### src/rtl/relax_step_sequencer_pkg.sv
// Shared definitions for the relaxation-step sequencer: state encoding and strobe bit positions.
package relax_step_sequencer_pkg;

    typedef enum logic [2:0] {
        ST_IDLE = 3'd0,
        ST_LOAD = 3'd1,
        ST_STEP = 3'd2,
        ST_WAIT = 3'd3,
        ST_DONE = 3'd4
    } state_e;

    localparam int STB_LOAD = 0;
    localparam int STB_STEP = 1;
    localparam int STB_DONE = 2;
    localparam int STB_W    = 3;

    // One-hot strobe vector that is high while the FSM sits in state s.
    function automatic logic [STB_W-1:0] strobes_for(input state_e s);
        logic [STB_W-1:0] stb;
        stb = '0;
        case (s)
            ST_LOAD: stb[STB_LOAD] = 1'b1;
            ST_STEP: stb[STB_STEP] = 1'b1;
            ST_DONE: stb[STB_DONE] = 1'b1;
            default: stb = '0;
        endcase
        return stb;
    endfunction

endpackage

### src/rtl/relax_step_sequencer_settle_counter.sv
// Iteration and quiet-response counters; flags settle on the current response and the step limit.
module relax_settle_counter #(
    parameter int MAX_ITERS   = 16,
    parameter int QUIET_ITERS = 3,
    parameter int CW          = 5
) (
    input  logic          eclk,
    input  logic          erst_n,
    input  logic          clr,
    input  logic          inc,
    input  logic          resp,
    input  logic          chg,
    output logic [CW-1:0] it_cnt,
    output logic          settled,
    output logic          limit
);

    logic [CW-1:0] quiet_cnt;
    logic [CW-1:0] q_next;

    assign q_next  = chg ? '0 : quiet_cnt + 1'b1;
    assign settled = resp && (q_next == CW'(QUIET_ITERS));
    assign limit   = (it_cnt == CW'(MAX_ITERS));

    // quiet_cnt drops back to 0 on settle so it never reaches QUIET_ITERS.
    always_ff @(posedge eclk or negedge erst_n) begin
        if (!erst_n) begin
            it_cnt    <= '0;
            quiet_cnt <= '0;
        end else if (clr) begin
            it_cnt    <= '0;
            quiet_cnt <= '0;
        end else begin
            if (inc)
                it_cnt <= it_cnt + 1'b1;
            if (resp)
                quiet_cnt <= settled ? '0 : q_next;
        end
    end

endmodule

### src/rtl/relax_step_sequencer.sv
// Run sequencer for the switch-level relaxation network: load pads, step until settled or limit, sample.
module relax_step_sequencer
    import relax_step_sequencer_pkg::*;
#(
    parameter int MAX_ITERS   = 16,
    parameter int QUIET_ITERS = 3,
    parameter int CW          = 5
) (
    input  logic          eclk,
    input  logic          erst_n,
    input  logic          req,
    input  logic          req_phase,
    input  logic          chg_valid,
    input  logic          chg,
    input  logic          clr_sticky,
    output logic          phase,
    output logic          pad_load,
    output logic          step,
    output logic          sample,
    output logic          ack,
    output logic [CW-1:0] iters,
    output logic          timeout,
    output logic          timeout_sticky
);

    state_e           state, state_nxt;
    logic             resp, settled, limit, run_settled;
    logic [CW-1:0]    it_cnt;
    logic [STB_W-1:0] stb_nxt;

    assign resp    = (state == ST_WAIT) && chg_valid;
    assign stb_nxt = strobes_for(state_nxt);

    relax_settle_counter #(
        .MAX_ITERS  (MAX_ITERS),
        .QUIET_ITERS(QUIET_ITERS),
        .CW         (CW)
    ) u_cnt (
        .eclk   (eclk),
        .erst_n (erst_n),
        .clr    ((state == ST_IDLE) && req),
        .inc    (state == ST_STEP),
        .resp   (resp),
        .chg    (chg),
        .it_cnt (it_cnt),
        .settled(settled),
        .limit  (limit)
    );

    always_comb begin
        state_nxt = state;
        case (state)
            ST_IDLE: if (req) state_nxt = ST_LOAD;
            ST_LOAD: state_nxt = ST_STEP;
            ST_STEP: state_nxt = ST_WAIT;
            ST_WAIT: if (resp) state_nxt = (settled || limit) ? ST_DONE : ST_STEP;
            ST_DONE: state_nxt = ST_IDLE;
            default: state_nxt = ST_IDLE;
        endcase
    end

    // Strobes are registered from the next state so they are high exactly while in that state.
    always_ff @(posedge eclk or negedge erst_n) begin
        if (!erst_n) begin
            state          <= ST_IDLE;
            phase          <= 1'b0;
            pad_load       <= 1'b0;
            step           <= 1'b0;
            sample         <= 1'b0;
            ack            <= 1'b0;
            iters          <= '0;
            timeout        <= 1'b0;
            timeout_sticky <= 1'b0;
            run_settled    <= 1'b0;
        end else begin
            state    <= state_nxt;
            pad_load <= stb_nxt[STB_LOAD];
            step     <= stb_nxt[STB_STEP];
            sample   <= stb_nxt[STB_DONE];
            ack      <= stb_nxt[STB_DONE];
            if ((state == ST_IDLE) && req)
                phase <= req_phase;
            if (resp)
                run_settled <= settled;
            if (state == ST_DONE) begin
                iters   <= it_cnt;
                timeout <= ~run_settled;
            end
            // A timeout run completing in the same cycle as clr_sticky keeps the flag set.
            if (clr_sticky)
                timeout_sticky <= 1'b0;
            if ((state == ST_DONE) && !run_settled)
                timeout_sticky <= 1'b1;
        end
    end

endmodule

### config.mk
export PLATFORM = ihp-sg13g2
export DESIGN_NAME = relax_step_sequencer
export DESIGN_NICKNAME = d
export VERILOG_FILES = /design/src/rtl/relax_step_sequencer_pkg.sv /design/src/rtl/relax_step_sequencer_settle_counter.sv /design/src/rtl/relax_step_sequencer.sv
export SDC_FILE = /design/constraint.sdc
export NUM_CORES = 1
export LEC_CHECK = 0
export BUFFER_PORTS_ARGS = -buffer_cell sg13g2_buf_1
export CAP_MARGIN = 20
export CORE_MARGIN = 25
export CORE_UTILIZATION = 45
export DETAILED_ROUTE_END_ITERATION = 12
export PLACE_DENSITY = 0.69
export SYNTH_ARGS = -nofsm -noshare
export SYNTH_HDL_FRONTEND = slang
export SYNTH_SLANG_ARGS = --single-unit
export TNS_END_PERCENT = 5
### constraint.sdc
create_clock -name eclk -period 1.1 [get_ports eclk]
set_input_delay 0.165 -clock eclk [delete_from_list [all_inputs] [get_ports eclk]]
set_output_delay 0.165 -clock eclk [all_outputs]
set_load 0.05 [all_outputs]
==> key figures, run 1 <==
Run status
  – Outcome: completed

Critical path
  – Worst-path fanout max: 5
  – Startpoint Class: flip-flop
  – Count of buffer and inverter cells on the critical path: 2
  – CP Capture Type: primary output
  – CP max stage cell: sg13g2_dfrbpq_1
  – Critical path's most frequent cell: sg13g2_buf_1
  – Type of the setup path with the least slack: reg -> out
  – Cell chain of the critical path: buf_1, buf_1
  – Family of cells with the greatest summed delay on the critical path: buffers and inverters
  – Critical path data arrival time: ~830 ps
  – Worst Path Required: 940 ps
  – Worst reg2reg path startpoint: state[0]$_DFF_PN0_
  – Critical path origin: ack$_DFF_PN0_
  – Delay of the slowest cell on the worst path: between 200 and 300 ps

Min path
  – Launch instance of the worst min-delay path: req_phase
  – Classification of the worst-slack hold path: in -> reg

Floorplanning
  – Number of rows in the core area: 17
  – Tap cells: 0
  – Die Outline Area: 0.0136 mm²
  – Die X-Extent: approximately 120 µm
  – Overall die height: 117 µm
  – Area of the core: approximately 0.0043 mm²
  – Boundary pin count: 19
  – Initial Utilization: a little under half

Logic synthesis
  – Synthesized cell area: between 0.002 and 0.0025 mm²
  – Number of register bits inferred by synthesis: 24
  – Count of cell types in the netlist: 27
  – Seq/Total Area, Yosys: about three fifths
  – Cells after Synth: around 110
  – Net Count, Synth: approximately 110
  – Synthesis Warnings: 1
  – Mean instance size in the synthesized netlist: roughly 19 µm²

Cells and area
  – Most common cell after layout, fill and taps aside: sg13g2_dfrbpq_1
  – Area growth, synth to finish: 8.23%
  – Antenna cell count: 0
  – Net count of the finished layout: around 140
  – Fraction of final layout cells with drive strength greater than 1: 6.15%
  – Most frequent cells in the layout: 24 x sg13g2_dfrbpq_1, 22 x sg13g2_buf_1, 10 x sg13g2_nand2_1
  – Fill cell total of the finished layout: 241
  – Combined flip-flop and latch cell area: about 0.0012 mm²
  – Footprint of the multi-input gates: ~770 µm²
  – Number of standard cells in the final layout excluding fillers: 130
  – Final standard cell area without fillers: 0.00217 mm²

Route
  – Post-DR wirelength/cell: approximately 23 µm
  – First-iteration detailed-routing DRC count: 51
  – Via count: just over 800
  – Routed wl Metal4: roughly 40 µm
  – Antenna violation net count after detailed routing: 0
  – Vias per cell: between 6 and 7
  – Number of detailed-routing iterations run before antenna repair: 4
  – Routed length on Metal3: between 1000 and 1500 µm
  – Overall routed net length: about 3000 µm
  – DRT Metal2 WL: 1570 µm
  – Drt drc: 0

STA
  – Worst Skew: a little under 7 ps
  – Minimum clock period after layout: around 1000 ps
  – Least setup slack across all paths after layout: 108 ps
  – Slew Viols, Final: 0
  – Max-fanout violation count: 0
  – Worst Tran Pin Value: 226 ps
  – Total Negative Setup Slacks: 0 ps
  – Max Fclk: ~1000 MHz
  – Worst relative slew slack: 91.0%
  – Final setup violation count: 0
  – RSZ-0062 raised after global routing: false
  – Final period util: about 90%
  – Count of final hold-check violations: 0

GRT
  – Wire length of the first global-routing pass: 5000 µm
  – Initial antenna violation count: 0
  – Via count of the first global-routing pass: approximately 860
  – Overflow after GRT: 0
  – Pin count of the biggest net entering global routing: 9
  – Global routing usage summed across all routing layers: 3.37%

CTS
  – Hold buffer count at cts: 0
  – Post-CTS setup buffer count: 0
  – Total CTS buffers: 5
  – Clock transition at the registers of the reported paths: roughly 70 ps
  – Sinks on Clock Net: 24
  – TritonCTS clock tree: built
  – Clk Tree Root Cell: sg13g2_buf_2
  – Level count of the clock H-tree: 2
  – Number of cells upsized or downsized after cts: 0
  – Clock insertion delay at the later pin of the skew report: 200 ps
  – Maximum buffer depth of the clock tree: 2

Pwr
  – Total power consumption of the routed design: between 2 and 3 mW
  – Cell Pwr Density: 1190 mW/mm²
  – Lkg Pwr: 139 nW
  – VDD IR max: approximately 0.008 V

Placed design
  – Placed cell areas: 0.00213 mm²
  – Weighted congestion reported at the end of routability-driven placement: between 0.5 and 0.6
  – Count of buffers inserted at the top-level ports: 18
  – Pre-CTS WS: between 150 and 200 ps
  – Detailed placement HPWL: 2420 µm
  – Post-Place Cells: about 130

Run
  – Count of max-cap constraint violations: 0
## sequential cells by signal, indices dropped and copies added, names as in the netlist
| name | count |
|---|---|
| iters | 5 |
| u_cnt.it_cnt | 5 |
| u_cnt.quiet_cnt | 5 |
| state | 2 |
| ack | 1 |
| pad_load | 1 |
| phase | 1 |
| run_settled | 1 |
| step | 1 |
| timeout | 1 |
| timeout_sticky | 1 |
## path summary, 6_finish.rpt
| check | end | slack (ps) | cells past startpoint |
|---|---|---|---|
| worst min register to register | timeout_sticky$_DFFE_PN0P_ | 300 | 2 |
| worst max-delay path | sample | 110 | 2 |
| min in group asynchronous | u_cnt.quiet_cnt[1]$_DFFE_PN0P_ | 220 | 1 |
| worst max register to register | u_cnt.quiet_cnt[2]$_DFFE_PN0P_ | 150 | 4 |
| max in group asynchronous | iters[4]$_DFFE_PN0P_ | 590 | 2 |
| worst min-delay path | phase$_DFFE_PN0P_ | 140 | 2 |
## metrics by stage
stage / hold slack, ps / util (%)
3_5_place_dp: 281 / 50.0
5_1_grt: 122 / 51.0
3_3_place_gp: 270 / 50.0
4_1_cts: 140 / 51.0
2_1_floorplan: 262 / -
6_report: 143 / 51.0
## Yosys cell counts, drive strengths merged
library cell / number / area share (%)
inv: 4 / 1.1
nand2b: 3 / 1.4
nand2: 11 / 4.2
buf: 3 / 2.0
nor3: 1 / 0.45
nor2b: 8 / 3.8
or4: 1 / 0.72
mux2: 6 / 5.4
and2: 4 / 1.8
a22oi: 2 / 1.1
a21oi: 4 / 1.8
or2: 1 / 0.45
nor2: 8 / 3.1
a21o: 4 / 2.5
nand3: 3 / 1.4
xor2: 2 / 1.4
dfrbpq: 24 / 59
xnor2: 1 / 0.72
o21ai: 8 / 3.6
nand4: 3 / 1.6
and3: 2 / 1.3
nor4: 3 / 1.6
## where the power goes
group | total (mW) | internal [mW] | switching [mW]
Sequential | 1.68 | 1.52 | 0.159
Clock | 0.262 | 0.0910 | 0.171
Combinational | 0.633 | 0.248 | 0.384
## routing by layer
metal,vias to the layer above,GRT usage [%],part of all wire (%)
Metal2,375,8.39,51
Metal4,0,0,1.3
Metal3,10,5.41,47
Metal1,430,-,-
Metal5,-,0,0
## cells by family after synthesis
| logic type | Yosys count | synth area share (%) |
|---|---|---|
| flip-flops | 24 | 58.6 |
| buffers and inverters | 7 | 3.07 |
| AO/OA/AOI/OAI | 18 | 9.04 |
| multiplexers | 6 | 5.43 |
| XOR/XNOR | 3 | 2.17 |
| AND/OR/NAND/NOR | 48 | 21.7 |
## layout make-up
cell class / instances / area share, %
Inverter: 4 / 1.00
Timing Repair Buffer: 22 / 7.35
Clock buffer: 5 / 2.09
Sequential cell: 24 / 54.1
Multi-Input combinational cell: 75 / 35.4
No activity file was read; power rests on OpenSTA's default activity.
==> run 2: changes to the inputs <==
- REMOVE_ABC_BUFFERS: default -> 1
==> run 2 against run 1 <==
Against the previous run:
- sequential power is essentially flat
- clock-buffer cell count is the same
- non-clock buffer count is the same
- final cell count is the same
- critical path depth is the same
- utilization is essentially flat
- cell area is essentially flat
- highest routed layer unchanged
==> key figures, run 2 (same netlist as run 1, synthesis figures left out) <==
Cells and area
  – Area growth, synth to finish: 8.32%
  – Most frequent cells in the layout: 24 x sg13g2_dfrbpq_1, 21 x sg13g2_buf_1, 10 x sg13g2_nand2_1
  – Antenna cell count: 0
  – Fraction of final layout cells with drive strength greater than 1: between 6 and 7%
  – Largest registers in the final layout: iters x5, u_cnt.it_cnt x5, u_cnt.quiet_cnt x5
  – Fill cell total of the finished layout: 241
  – Net count of the finished layout: 139
  – Most common cell after layout, fill and taps aside: sg13g2_dfrbpq_1

Route
  – Antenna violation net count after detailed routing: 0
  – Routed wl Metal4: 49 µm
  – Number of detailed-routing iterations run before antenna repair: 4
  – Via count: around 790
  – Vias per cell: slightly above 6
  – Drt drc: 0
  – DRT Metal2 WL: about 1500 µm
  – Routed length on Metal3: ~1500 µm
  – First-iteration detailed-routing DRC count: 46
  – Post-DR wirelength/cell: ~23 µm
  – Overall routed net length: 3010 µm

Floorplanning
  – Area of the core: 0.00426 mm²
  – Boundary pin count: 19
  – Overall die height: about 120 µm
  – Number of rows in the core area: 17
  – Die Outline Area: 0.0136 mm²
  – Tap cells: 0
  – Initial Utilization: 47.1%
  – Die X-Extent: 117 µm

STA
  – Max-fanout violation count: 0
  – Final period util: about nine tenths
  – Final setup violation count: 0
  – Slew Viols, Final: 0
  – Max Fclk: between 1000 and 1500 MHz
  – Minimum clock period after layout: 987 ps
  – Final hold slack: ~150 ps
  – Worst Tran Pin Value: approximately 230 ps
  – Count of final hold-check violations: 0
  – Worst relative slew slack: between 90 and 100%
  – Worst Skew: around 6.2 ps
  – Total Negative Setup Slacks: 0 ps
  – RSZ-0062 raised after global routing: false

CTS
  – Maximum buffer depth of the clock tree: 2
  – Clk Tree Root Cell: sg13g2_buf_2
  – TritonCTS clock tree: built
  – Post-CTS setup buffer count: 0
  – Number of cells upsized or downsized after cts: 0
  – Clock insertion delay at the later pin of the skew report: approximately 210 ps
  – Level count of the clock H-tree: 2
  – Hold buffer count at cts: 0
  – Clock transition at the registers of the reported paths: 60 ps
  – Sinks on Clock Net: 24
  – Total CTS buffers: 5

Critical path
  – Cell chain of the critical path: buf_1, buf_1
  – CP max stage cell: sg13g2_buf_1
  – Worst Path Required: roughly 940 ps
  – Startpoint Class: flip-flop
  – Worst-path fanout max: 6
  – Type of the setup path with the least slack: reg -> out
  – Critical path data arrival time: roughly 820 ps
  – Critical path's most frequent cell: sg13g2_buf_1
  – CP Capture Type: primary output
  – Delay of the slowest cell on the worst path: between 200 and 250 ps

Pwr
  – Switching power share of the total: about 27%
  – Lkg Pwr: about 140 nW
  – VDD IR max: 0.00601 V
  – Net switching power: ~0.71 mW
  – Cell Pwr Density: between 1000 and 1500 mW/mm²
  – Combinational cell fraction of total power: roughly a quarter
  – Sequential fraction of design power: about two thirds
  – Power share of the clock group: roughly 10%
  – Internal power: 1.86 mW

GRT
  – Wire length of the first global-routing pass: 4920 µm
  – Initial antenna violation count: 0
  – Pin count of the biggest net entering global routing: 9
  – Global routing usage summed across all routing layers: 3.34%
  – Via count of the first global-routing pass: around 830
  – Overflow after GRT: 0

Run
  – Count of max-cap constraint violations: 0

Min path
  – Classification of the worst-slack hold path: in -> reg

Placed design
  – Weighted congestion reported at the end of routability-driven placement: between 0.5 and 0.6
  – Detailed placement HPWL: about 2400 µm
  – Count of buffers inserted at the top-level ports: 18

Run status
  – Outcome: completed
## run 2: cell types whose count changed in the layout (fill, tap and decap cells not counted)
| cell | delta |
|---|---|
| sg13g2_buf_1 | -1 |
| sg13g2_buf_2 | +1 |
## run 2: power by group through the flow
| stage | sequential [mW] | clock, mW | combinational (mW) |
|---|---|---|---|
| floorplan | 1.81 | 0 | 0.359 |
| global placement | 1.69 | 0 | 0.625 |
| detailed placement | 1.71 | 0 | 0.631 |
| CTS | 1.68 | 0.278 | 0.633 |
| global route | 1.71 | 0.314 | 0.698 |
| finish | 1.68 | 0.264 | 0.626 |
## run 2: critical path, delay by kind of cell (launching register included)
family	cells	cell delay (ps)
buf+inv	2	390
flops	1	230
## run 2: through the flow
step,utilization (%),setup WS [ps],instance area [µm²],total power [mW],std cells
4_1_cts,51.1,86.5,2170,2.59,130
2_1_floorplan,-,-64.8,1970,2.17,103
5_1_grt,51.1,22.6,2170,2.72,130
6_report,51.1,113,2170,2.57,130
3_3_place_gp,50.0,208,2130,2.32,125
3_5_place_dp,50.0,187,2130,2.34,125
## run 2: cell type report
class	instances	area [µm²]	area share (%)
Inverter	4	21.8	1.00
Multi-Input combinational cell	75	769	35.4
Timing Repair Buffer	22	161	7.43
Clock buffer	5	45.4	2.09
Sequential cell	24	1180	54.1
## run 2: worst paths after layout
kind | slack, ps | depth (start not counted) | startpoint | to
setup / recovery | 110 | 2 | ack$_DFF_PN0_ | ack
hold / removal | 150 | 2 | req_phase | phase$_DFFE_PN0P_
setup reg to reg | 160 | 4 | state[1]$_DFF_PN0_ | u_cnt.quiet_cnt[2]$_DFFE_PN0P_
hold reg to reg | 290 | 2 | timeout$_DFFE_PN0P_ | timeout$_DFFE_PN0P_
max in group asynchronous | 560 | 2 | erst_n | iters[4]$_DFFE_PN0P_
min in group asynchronous | 250 | 1 | erst_n | u_cnt.quiet_cnt[1]$_DFFE_PN0P_
## run 2: layer usage
metal / part of all wire [%] / up-vias / track usage, %
Metal1: - / 430 / -
Metal2: 49 / 349 / 7.65
Metal3: 50 / 12 / 5.88
Metal4: 1.6 / 0 / 0
Metal5: 0 / - / 0
